## src/rtl/serial_add_ctrl_pkg.sv

```systemverilog
// Shared types and sizing helpers for the bit-serial adder controller.
// No logic of its own; FSM state encodings and counter width are defined here.
// Imported by the controller and any block that needs to decode its state.
package serial_add_ctrl_pkg;

  // FSM state encodings: IDLE=0, SHIFT=1, DONE=2
  typedef enum logic [1:0] {
    ST_IDLE  = 2'd0,
    ST_SHIFT = 2'd1,
    ST_DONE  = 2'd2
  } state_t;

  // Bit counter width: clog2(width), never narrower than one bit
  function automatic int cnt_width(input int width);
    return (width <= 2) ? 1 : $clog2(width);
  endfunction

endpackage

```

## src/rtl/serial_add_ctrl_if.sv

```systemverilog
// Handshake and operand/result bundle for the bit-serial adder controller.
// Pure wiring; no latency of its own.
// Requester drives start/operands; the controller accepts only while ready_out=1.
interface serial_add_ctrl_if #(
  parameter int WIDTH = 8
);
  logic             start_in;
  logic [WIDTH-1:0] a_in;
  logic [WIDTH-1:0] b_in;
  logic             sub_in;
  logic             ready_out;
  logic             busy_out;
  logic             done_out;
  logic [WIDTH-1:0] sum_out;
  logic             car_out;

  // Requester side
  modport master (
    output start_in, a_in, b_in, sub_in,
    input  ready_out, busy_out, done_out, sum_out, car_out
  );

  // Controller side
  modport slave (
    input  start_in, a_in, b_in, sub_in,
    output ready_out, busy_out, done_out, sum_out, car_out
  );
endinterface

```

## src/rtl/serial_add_ctrl_fa_cell.sv

```systemverilog
// One-bit full adder built from two half-adder stages and an OR.
// Purely combinational, zero cycles.
// No handshake; the controller presents one bit position per clock.
module serial_add_ctrl_fa_cell (
  input  logic a,
  input  logic b,
  input  logic cin,
  output logic sum,
  output logic cout
);
  logic hs1_sum;
  logic hs1_car;
  logic hs2_car;

  // First half adder combines the operand bits, second folds in the carry
  assign hs1_sum = a ^ b;
  assign hs1_car = a & b;
  assign sum     = hs1_sum ^ cin;
  assign hs2_car = hs1_sum & cin;
  assign cout    = hs1_car | hs2_car;
endmodule

```

## src/rtl/serial_add_ctrl.sv

```systemverilog
// Bit-serial adder controller: one shared full-adder cell, one bit per clock, LSB first.
// Latency: done_out in the cycle after edge E0+WIDTH; one op per WIDTH+2 cycles.
// Backpressure: ready_out=1 only in IDLE; start_in in SHIFT/DONE is ignored, not queued.
// Optional subtract path enabled by defining SERIAL_ADD_SUB_EN (sub_in ignored otherwise).
module serial_add_ctrl
  import serial_add_ctrl_pkg::*;
#(
  parameter int WIDTH = 8
) (
  input  logic              clk_in,
  input  logic              rst_n_in,
  serial_add_ctrl_if.slave  bus
);
  localparam int               CNT_W    = cnt_width(WIDTH);
  localparam logic [CNT_W-1:0] CNT_LAST = CNT_W'(WIDTH - 1);
  localparam logic [CNT_W-1:0] CNT_ONE  = CNT_W'(1);

  state_t           state;
  state_t           state_nxt;
  logic             load;
  logic             step;
  logic             last_bit;

  logic [WIDTH-1:0] a_sh;
  logic [WIDTH-1:0] b_sh;
  logic [WIDTH-1:0] res_sh;
  logic             carry;
  logic [CNT_W-1:0] cnt;
  logic [WIDTH-1:0] sum_q;
  logic             car_q;

  logic             sub_req;
  logic [WIDTH-1:0] b_load;
  logic             fa_sum;
  logic             fa_cout;

`ifdef SERIAL_ADD_SUB_EN
  // Subtract as A + ~B + 1: invert B at load, seed the carry with 1
  assign sub_req = bus.sub_in;
`else
  logic unused_sub;
  assign unused_sub = bus.sub_in;
  assign sub_req    = 1'b0;
`endif

  assign b_load   = sub_req ? ~bus.b_in : bus.b_in;
  assign last_bit = (cnt == CNT_LAST);

  serial_add_ctrl_fa_cell u_fa (
    .a    (a_sh[0]),
    .b    (b_sh[0]),
    .cin  (carry),
    .sum  (fa_sum),
    .cout (fa_cout)
  );

  // State register; reset aborts any operation in flight
  always_ff @(posedge clk_in or negedge rst_n_in) begin
    if (!rst_n_in) state <= ST_IDLE;
    else           state <= state_nxt;
  end

  // Next state and datapath strobes
  always_comb begin
    state_nxt = state;
    load      = 1'b0;
    step      = 1'b0;
    unique case (state)
      ST_IDLE: begin
        if (bus.start_in) begin
          load      = 1'b1;
          state_nxt = ST_SHIFT;
        end
      end
      ST_SHIFT: begin
        step = 1'b1;
        if (last_bit) state_nxt = ST_DONE;
      end
      ST_DONE: state_nxt = ST_IDLE;
      default: state_nxt = ST_IDLE;
    endcase
  end

  // Operand/result shifting; sum and carry outputs only change on entry to DONE
  always_ff @(posedge clk_in or negedge rst_n_in) begin
    if (!rst_n_in) begin
      a_sh   <= '0;
      b_sh   <= '0;
      res_sh <= '0;
      carry  <= 1'b0;
      cnt    <= '0;
      sum_q  <= '0;
      car_q  <= 1'b0;
    end else if (load) begin
      a_sh   <= bus.a_in;
      b_sh   <= b_load;
      res_sh <= '0;
      carry  <= sub_req;
      cnt    <= '0;
    end else if (step) begin
      a_sh   <= a_sh >> 1;
      b_sh   <= b_sh >> 1;
      res_sh <= {fa_sum, res_sh[WIDTH-1:1]};
      carry  <= fa_cout;
      if (last_bit) begin
        sum_q <= {fa_sum, res_sh[WIDTH-1:1]};
        car_q <= fa_cout;
      end else begin
        cnt   <= cnt + CNT_ONE;
      end
    end
  end

  assign bus.ready_out = (state == ST_IDLE);
  assign bus.busy_out  = (state == ST_SHIFT);
  assign bus.done_out  = (state == ST_DONE);
  assign bus.sum_out   = sum_q;
  assign bus.car_out   = car_q;
endmodule

```

## src/flat_wrapper.sv

```systemverilog
// flat-port wrapper written by rule: the top's interface ports become plain ports
module serial_add_ctrl_flat import serial_add_ctrl_pkg::*;
#(
  parameter int WIDTH = 8
)
  (clk_in, rst_n_in, bus_start_in, bus_a_in, bus_b_in, bus_sub_in, bus_ready_out, bus_busy_out, bus_done_out, bus_sum_out, bus_car_out);
  serial_add_ctrl_if #(.WIDTH(WIDTH)) bus_i ();
  input  logic clk_in;
  input  logic rst_n_in;
  input wire logic [$bits(bus_i.start_in)-1:0] bus_start_in;
  input wire logic [$bits(bus_i.a_in)-1:0] bus_a_in;
  input wire logic [$bits(bus_i.b_in)-1:0] bus_b_in;
  input wire logic [$bits(bus_i.sub_in)-1:0] bus_sub_in;
  output wire logic [$bits(bus_i.ready_out)-1:0] bus_ready_out;
  output wire logic [$bits(bus_i.busy_out)-1:0] bus_busy_out;
  output wire logic [$bits(bus_i.done_out)-1:0] bus_done_out;
  output wire logic [$bits(bus_i.sum_out)-1:0] bus_sum_out;
  output wire logic [$bits(bus_i.car_out)-1:0] bus_car_out;
  assign bus_i.start_in = bus_start_in;
  assign bus_i.a_in = bus_a_in;
  assign bus_i.b_in = bus_b_in;
  assign bus_i.sub_in = bus_sub_in;
  assign bus_ready_out = bus_i.ready_out;
  assign bus_busy_out = bus_i.busy_out;
  assign bus_done_out = bus_i.done_out;
  assign bus_sum_out = bus_i.sum_out;
  assign bus_car_out = bus_i.car_out;
  serial_add_ctrl #(.WIDTH(WIDTH)) u_core (.clk_in(clk_in), .rst_n_in(rst_n_in), .bus(bus_i));
endmodule
```

## config.mk

```make
export PLATFORM = ihp-sg13g2
export DESIGN_NAME = serial_add_ctrl_flat
export DESIGN_NICKNAME = d
export VERILOG_FILES = /design/src/rtl/serial_add_ctrl_pkg.sv /design/src/rtl/serial_add_ctrl_if.sv /design/src/rtl/serial_add_ctrl_fa_cell.sv /design/src/rtl/serial_add_ctrl.sv /design/src/flat_wrapper.sv
export SDC_FILE = /design/constraint.sdc
export NUM_CORES = 1
export LEC_CHECK = 0
export ABC_AREA = 1
export BUFFER_PORTS_ARGS = -buffer_cell sg13g2_buf_4
export CORE_ASPECT_RATIO = 1.2
export CORE_MARGIN = 22
export CORE_UTILIZATION = 35
export CTS_CLUSTER_DIAMETER = 150
export DETAILED_ROUTE_END_ITERATION = 8
export GPL_TIMING_DRIVEN = 0
export HOLD_SLACK_MARGIN = 0.05
export PLACE_DENSITY = 0.65
export SLEW_MARGIN = 20
export SYNTH_ARGS = -nofsm -noshare
export SYNTH_HDL_FRONTEND = slang
export SYNTH_HIERARCHICAL = 1
export SYNTH_SLANG_ARGS = --single-unit
```

## constraint.sdc

```tcl
create_clock -name clk_in -period 2.7 [get_ports clk_in]
set_clock_uncertainty 0.2 [all_clocks]
set_input_delay 0.27 -clock clk_in [delete_from_list [all_inputs] [get_ports clk_in]]
set_output_delay 0.27 -clock clk_in [all_outputs]
set_load 0.005 [all_outputs]
```

==> results of run 1 <==
-- state kept, by name (all words and copies together), names as in the netlist --
signal / flops
u_core/state: 2
u_core/bus.car_out: 1
u_core/a_sh: 8
u_core/cnt: 3
u_core/res_sh: 7
u_core/carry: 1
u_core/b_sh: 8
u_core/bus.sum_out: 8
-- critical path, cell delays in order, from the launching register on --
cell      delay, ps
dfrbpq_1        210
nand2_2         160
inv_4            60
buf_2           100
buf_4            90
-- metrics by stage --
step | power [mW] | util (%) | worst slack (ps) | hold WS [ps] | instances
after floorplan | 1.54 | - | 1750 | 67.9 | 185
after global placement | 1.75 | 41.8 | 1540 | 71.0 | 215
after detailed placement | 1.78 | 42.9 | 1260 | 78.7 | 227
after CTS | 2.05 | 47.3 | 1380 | 51.0 | 252
after global routing | 2.16 | 47.3 | 1320 | 54.4 | 252
final | 2.04 | 47.3 | 1390 | 59.9 | 252
-- cell type report --
type / instances / area, µm² / area share [%]
Buffer: 6 / 63.5 / 1.61
Timing Repair Buffer: 56 / 751 / 19.0
Clock inverter: 2 / 10.9 / 0.276
Multi-Input combinational cell: 121 / 1010 / 25.6
Inverter: 20 / 122 / 3.08
Clock buffer: 9 / 131 / 3.31
Sequential cell: 38 / 1860 / 47.2
-- cells in the mapped netlist (all sizes together) --
master	n
xor2	1
nor2b	13
nand2	59
xnor2	1
a21oi	15
buf	6
nand3	4
nand2b	1
o21ai	21
dfrbpq	38
inv	20
nor2	6
-- repair_timing --
action / in CTS / in global routing
hold buffers: 14 / 0
endpoints found under the hold margin: 14 / 0
setup endpoints to repair: 0 / 0
gates resized for setup: 0 / 0
-- per-layer routing --
metal,track usage [%],wire [µm],vias to the layer above
Metal1,-,-,745
Metal4,0,86,0
Metal3,6.95,2520,12
Metal2,11.2,3080,613
Metal5,0,0,-
-- kinds of logic (layout without fill, tap and decap cells) --
family	after synthesis	count (layout)	share of synthesized area [%]
flops	38	38	60.9
simple gates	83	83	21.4
compound gates	36	36	10.7
buf+inv	26	93	6.06
xor+xnor	2	2	0.950
-- path summary, 6_finish.rpt --
path,slack (ps),start,endpoint
worst max register to register,1430,u_core/state[0]$_DFFE_PN0P_,u_core/bus.sum_out[2]$_DFFE_PN0P_
worst max-delay path,1390,u_core/state[0]$_DFFE_PN0P_,bus_busy_out
worst min-delay path,60,bus_a_in[3],u_core/a_sh[3]$_DFFE_PN0P_
worst min register to register,90,u_core/res_sh[4]$_DFFE_PN0P_,u_core/res_sh[3]$_DFFE_PN0P_
min in group asynchronous,230,rst_n_in,u_core/cnt[2]$_DFFE_PN0P_
max in group asynchronous,1490,rst_n_in,u_core/a_sh[6]$_DFFE_PN0P_
-- report_power, final --
part	internal, mW	switching, mW
clock	0.124	0.125
combinational	0.283	0.309
sequential	1.11	0.0875
total	1.51	0.521
==> impl_metrics.yaml, run 1 <==
synth:
  ys_seq_area_share_pct: 60.9
  synth_top_area_cell: "dfrbpq_1"
  yosys_warnings: 5
  synth_area_leaders: "dfrbpq_1 61%, nand2_1 13%, o21ai_1 6.2%"
  synth_seq_cells: 38
  synth_top_area_share_pct: 60.9
  synth_cell_types: 18
  postSynthAreaPerCell_um2: 16.5
  synthCells: 185
  synthesis.area_um2: 3060
  synth_nets: 205
clock_network:
  post-cts-setup-buffers: 0
  clk_latency_ps: 220
  cts_tree: "built"
  clk_pin_slew_ps: 40
  cts-htree-levels: 3
  cts_made_buffers: 9
  cts_sinks: 38
  cts_buffer_depth: 2
  cts_root_buffer: "buf_4"
global_routing:
  groute.usage.overall_pct: 4.42
  grt_antenna_before_repair: 0
  overflow: 0
  grt_max_degree: 9
  grt_pass1_vias: 1422
  grt_pass1_wl_mm: 9.01
route:
  via_count: 1370
  drt_iter0_drc: 72
  routedWlPerCell_um: 22.5
  antenna_left: 0
  drc: 0
  wirelength_mm: 5.68
  viasPerCell: 5.44
  dr.pass1.iters: 4
final_layout:
  fin_area_um2: 3950
  layout_commonest_cell: "nand2_1"
  syn_to_final_growth_pct: 29.2
  num_antenna_cells: 0
  final_nets: 272
  drive_gt1_share_pct: 21.4
  n_fill_cell: 497
  final_cell_mix: "55 x nand2_1, 41 x buf_4, 38 x dfrbpq_1, 21 x o21ai_1, 17 x inv_1"
power_and_ir_drop:
  pwr_density_cell_nw_per_um2: 515
  irDropWorstVdd_uv: 6290
  power_leakage_nw: 300
sta:
  fmax_mhz: 762
  tightest_slew_ps: 238
  hold_viol: 0
  setup_viol: 0
  slew_violations: 0
  period_needed_ps: 1310
  post-route-period-util_pct: 48.6
  rsz0062_at_grt: "no"
  drv_fanout: 0
  setup-tns-final_ps: 0
  slew_headroom_pct: 90.5
worst_setup_path:
  worstPathRequired_ps: 2230
  ff2ff_path_depth: 6
  cp_max_fo: 7
  start_kind: "flop"
  path_class: "flop to output pin"
  critPathArrivalTime_ps: 840
  end_kind: "output pin"
placed_design:
  gp_congestion: 0.491
  numPortBuffers: 30
  placed_cell_area_um2: 3580
  place_hpwl_mm: 4.18
outcome:
  status: "finished, final reports clean"
floorplan:
  coreArea_um2: 8350
  io_pins: 32
  start_util_pct: 36.6
  n_tap_cell: 0
  die_x_um: 129
  rows: 26
  die-area_um2: 18900
  dieHeight_um: 146
min_path:
  whs_path_depth: 3
  hp-class: "primary input to flop"
flow_run:
  max_cap_viol_count: 0
Note: power is estimated with default switching activity, not from simulation.
==> run 2: changes to the inputs <==
==> constraint.sdc (replaced) <==
create_clock -name clk_in -period 1.3 [get_ports clk_in]
set_clock_uncertainty 0.2 [all_clocks]
set_input_delay 0.13 -clock clk_in [delete_from_list [all_inputs] [get_ports clk_in]]
set_output_delay 0.13 -clock clk_in [all_outputs]
set_load 0.005 [all_outputs]
==> impl_metrics.yaml, run 2 (synthesized netlist as in run 1, its figures left out) <==
worst_setup_path:
  worstPathRequired_ps: 1210
  start_kind: "primary input"
  critPathArrivalTime_ps: 1140
  path_class: "primary input to flop"
  cp_max_fo: 8
  end_kind: "flop"
clock_network:
  clk_pin_slew_ps: 40
  cts-htree-levels: 3
  clk_latency_ps: 220
  cts_sinks: 38
  cts_tree: "built"
  cts_root_buffer: "buf_4"
  cts_buffer_depth: 2
  cts_made_buffers: 9
placed_design:
  placed_cells: 227
  place_hpwl_mm: 4.18
  numPortBuffers: 30
  gp_congestion: 0.491
  placed_cell_area_um2: 3580
global_routing:
  grt_pass1_vias: 1430
  groute.usage.overall_pct: 4.47
  overflow: 0
  grt_antenna_before_repair: 0
  grt_pass1_wl_mm: 9.10
  grt_max_degree: 9
final_layout:
  fin_area_um2: 4050
  drive_gt1_share_pct: 22.2
  final_nets: 281
  syn_to_final_growth_pct: 32.7
  fin_cells: 261
  num_antenna_cells: 0
  n_fill_cell: 494
  final_cell_mix: "55 x nand2_1, 42 x buf_4, 38 x dfrbpq_1, 21 x o21ai_1"
  layout_commonest_cell: "nand2_1"
sta:
  tightest_slew_ps: 236
  setup_viol: 0
  slew_violations: 0
  hold_viol: 0
  setup-tns-final_ps: 0
  slew_headroom_pct: 90.6
  drv_fanout: 0
  post-route-period-util_pct: 94.7
  rsz0062_at_grt: "no"
  fmax_mhz: 812
  period_needed_ps: 1230
route:
  drc: 0
  dr.pass1.iters: 4
  viasPerCell: 5.39
  drt_iter0_drc: 74
  wirelength_mm: 5.81
  routedWlPerCell_um: 22.3
  antenna_left: 0
  via_count: 1406
floorplan:
  n_tap_cell: 0
  rows: 26
  io_pins: 32
  start_util_pct: 36.6
  dieHeight_um: 146
  die_x_um: 129
  coreArea_um2: 8350
  die-area_um2: 18900
power_and_ir_drop:
  pwr_density_cell_nw_per_um2: 1060
  irDropWorstVdd_uv: 10700
  power_leakage_nw: 295
outcome:
  status: "finished, final reports clean"
min_path:
  hp-class: "primary input to asynchronous set/reset pin"
flow_run:
  max_cap_viol_count: 0
==> run 2: stage by stage <==
stage	setup WS [ps]	total power, mW	hold slack (ps)	utilization, %
floorplan	351	3.20	27.0	-
global placement	185	3.63	71.0	41.8
detailed placement	3.39	3.71	78.7	42.9
CTS	7.04	4.27	86.1	47.9
global route	7.49	4.54	97.7	48.5
finish	69.1	4.28	90.6	48.5
==> run 2: path summary, 6_finish.rpt <==
path	startpoint	end	slack, ps	cells after the start
max	bus_start_in	u_core/a_sh[3]$_DFFE_PN0P_	70	8
min	rst_n_in	u_core/cnt[2]$_DFFE_PN0P_	90	2
max reg2reg	u_core/cnt[0]$_DFFE_PN0P_	u_core/bus.sum_out[2]$_DFFE_PN0P_	110	6
min reg2reg	u_core/bus.sum_out[0]$_DFFE_PN0P_	u_core/bus.sum_out[0]$_DFFE_PN0P_	90	2
max in group asynchronous	rst_n_in	u_core/b_sh[1]$_DFFE_PN0P_	230	4
min in group clk_in	u_core/bus.sum_out[0]$_DFFE_PN0P_	u_core/bus.sum_out[0]$_DFFE_PN0P_	90	2
==> run 2: critical path, cell delays in order <==
cell,delay (ps)
dlygate4sd3_1,350
buf_4,90
nand2_2,90
inv_2,110
buf_2,110
buf_2,120
a21oi_1,80
nand2_1,40
==> run 2: timing repair <==
item	4_1_cts	5_1_grt
setup endpoints to repair	0	17
setup buffers	0	6
resized for setup	0	5
hold buffers	17	0
hold endpoints to repair	19	0
==> run 2: metal layers <==
layer	vias up	global-route usage (%)	wire length, µm
Metal5	-	0	0
Metal4	0	0	123
Metal3	17	6.95	2560
Metal2	626	11.4	3130
Metal1	763	-	-
==> run 2: power breakdown <==
group | switching [mW] | internal, mW | total, mW
clock network | 0.260 | 0.258 | 0.518
logic | 0.653 | 0.630 | 1.28
registers | 0.183 | 2.30 | 2.48
==> run 2: area by class of cell <==
type | count | area, µm² | area share [%]
inverters | 20 | 122 | 3.00
flip-flops and latches | 38 | 1860 | 45.9
clock buffers | 9 | 131 | 3.22
plain buffers | 6 | 63.5 | 1.57
multi-input cells | 121 | 1010 | 24.9
clock inverters | 2 | 10.9 | 0.269
repair buffers | 65 | 856 | 21.1
==> run 3: changes to the inputs <==
--- a/config.mk
+++ b/config.mk
@@ -6,7 +6,7 @@
 export NUM_CORES = 1
 export LEC_CHECK = 0
 export ABC_AREA = 1
-export BUFFER_PORTS_ARGS = -buffer_cell sg13g2_buf_4
+export BUFFER_PORTS_ARGS = -buffer_cell sg13g2_buf_2
 export CORE_ASPECT_RATIO = 1.2
 export CORE_MARGIN = 22
 export CORE_UTILIZATION = 35
@@ -15,7 +15,6 @@
 export GPL_TIMING_DRIVEN = 0
 export HOLD_SLACK_MARGIN = 0.05
 export PLACE_DENSITY = 0.65
-export SLEW_MARGIN = 20
 export SYNTH_ARGS = -nofsm -noshare
 export SYNTH_HDL_FRONTEND = slang
 export SYNTH_HIERARCHICAL = 1
==> impl_metrics.yaml, run 3 (synthesized netlist as in run 1, its figures left out) <==
outcome:
  status: "finished, final reports clean"
clock_network:
  clk_pin_slew_ps: 40
  cts-htree-levels: 3
  cts_made_buffers: 9
  clk_latency_ps: 230
  cts_buffer_depth: 2
  cts_root_buffer: "buf_4"
  cts_sinks: 38
  cts_tree: "built"
sta:
  slew_violations: 0
  setup-tns-final_ps: 0
  drv_fanout: 0
  rsz0062_at_grt: "no"
  tightest_slew_ps: 256
  slew_headroom_pct: 89.8
  hold_viol: 0
  post-route-period-util_pct: 93.9
  setup_viol: 0
  period_needed_ps: 1220
  fmax_mhz: 819
global_routing:
  overflow: 0
  grt_antenna_before_repair: 0
  groute.usage.overall_pct: 4.60
  grt_max_degree: 9
  grt_pass1_vias: 1481
  grt_pass1_wl_mm: 9.42
floorplan:
  io_pins: 32
  start_util_pct: 36.6
  die_x_um: 129
  coreArea_um2: 8350
  n_tap_cell: 0
  dieHeight_um: 146
  die-area_um2: 18900
  rows: 26
worst_setup_path:
  crit_family: "buffers and inverters"
  start_kind: "primary input"
  crit_chain: "dlygate4sd3_1, buf_2, nand2_2, nand2_1, inv_2, buf_4, buf_2, nand2_1, nand2_1"
  critPathSlowestCell: "dlygate4sd3_1"
  path_class: "primary input to flop"
  cpMostUsedCell: "nand2_1"
  worstPathRequired_ps: 1210
  cp_max_fo: 8
  critPathArrivalTime_ps: 1140
  cpPeakStageDelay_ps: 360
  end_kind: "flop"
  crit_buf_inv: 5
final_layout:
  final_cell_mix: "55 x nand2_1, 38 x dfrbpq_1, 37 x buf_2, 21 x o21ai_1, 18 x dlygate4sd3_1"
  final_nets: 280
  num_antenna_cells: 0
  layout_commonest_cell: "nand2_1"
  drive_gt1_share_pct: 22.3
  syn_to_final_growth_pct: 27.2
min_path:
  hp-class: "flop to flop"
power_and_ir_drop:
  irDropWorstVdd_uv: 5390
  power_leakage_nw: 301
  pwr_density_cell_nw_per_um2: 1080
  power_mw: 4.19
route:
  viasPerCell: 5.46
  via_count: 1419
  antenna_left: 0
  drc: 0
  drt_iter0_drc: 74
  routedWlPerCell_um: 22.6
  dr.pass1.iters: 4
  wirelength_mm: 5.88
flow_run:
  max_cap_viol_count: 0
placed_design:
  place_hpwl_mm: 4.21
  gp_congestion: 0.490
  numPortBuffers: 30
run 3: cell count changes in the layout (fill, tap and decap cells not counted), sizes merged:
cell         change
dlygate4sd3      +1
buf              -2
run 3: timing repair:
action / 4_1_cts / 5_1_grt
hold buffers: 18 / 0
setup buffers: 0 / 3
gates resized for setup: 0 / 4
endpoints found under the hold margin: 21 / 0
setup endpoints to repair: 0 / 16
run 3: final timing paths:
kind / startpoint / endpoint / depth (start not counted) / slack [ps]
max in group asynchronous: rst_n_in / u_core/res_sh[7]$_DFFE_PN0P_ / 4 / 390
setup reg to reg: u_core/state[1]$_DFFE_PN0P_ / u_core/a_sh[4]$_DFFE_PN0P_ / 8 / 120
min in group asynchronous: rst_n_in / u_core/a_sh[3]$_DFFE_PN0P_ / 3 / 190
setup / recovery: bus_start_in / u_core/a_sh[3]$_DFFE_PN0P_ / 9 / 80
hold / removal: u_core/bus.sum_out[0]$_DFFE_PN0P_ / u_core/bus.sum_out[0]$_DFFE_PN0P_ / 2 / 90
hold reg to reg: u_core/bus.sum_out[0]$_DFFE_PN0P_ / u_core/bus.sum_out[0]$_DFFE_PN0P_ / 2 / 90
run 3: through the flow:
step           setup WS (ps)  utilization (%)  instance area, µm²  hold WS, ps  cells
6_report                79.4             46.5                3890         90.2    260
5_1_grt                 19.7             46.5                3890          108    260
4_1_cts                 17.0             46.2                3860         94.4    257
3_5_place_dp            24.8             41.0                3420         81.6    228
3_3_place_gp             198             39.9                3330         69.7    215
2_1_floorplan            351                -                3060         27.0    185
run 3: report_power, final:
group          total [mW]  switching (mW)  internal [mW]
registers            2.47           0.172           2.30
clock network       0.522           0.263          0.258
logic                1.20           0.655          0.541
run 3: final cells by class:
type	count	area, µm²
inverters	20	122
flip-flops and latches	38	1860
fillers	502	4460
multi-input cells	121	1010
repair buffers	64	689
clock buffers	9	131
clock inverters	2	10.9
plain buffers	6	63.5
run 3: worst register-to-register path, stage delays in order, from the launching register on:
cell and delay [ps]:
dfrbpq_1 200, inv_2 40, nand2_2 50, buf_1 130, buf_1 120, buf_2 150, nor2b_1 60, a21oi_1 70
nand2_1 50
run 3: metal layers:
metal / part of all wire (%) / routed length, µm / GRT usage [%]
Metal2: 55 / 3260 / 11.8
Metal3: 44 / 2560 / 7.11
Metal4: 1.0 / 61 / 0
Metal5: 0 / 0 / 0
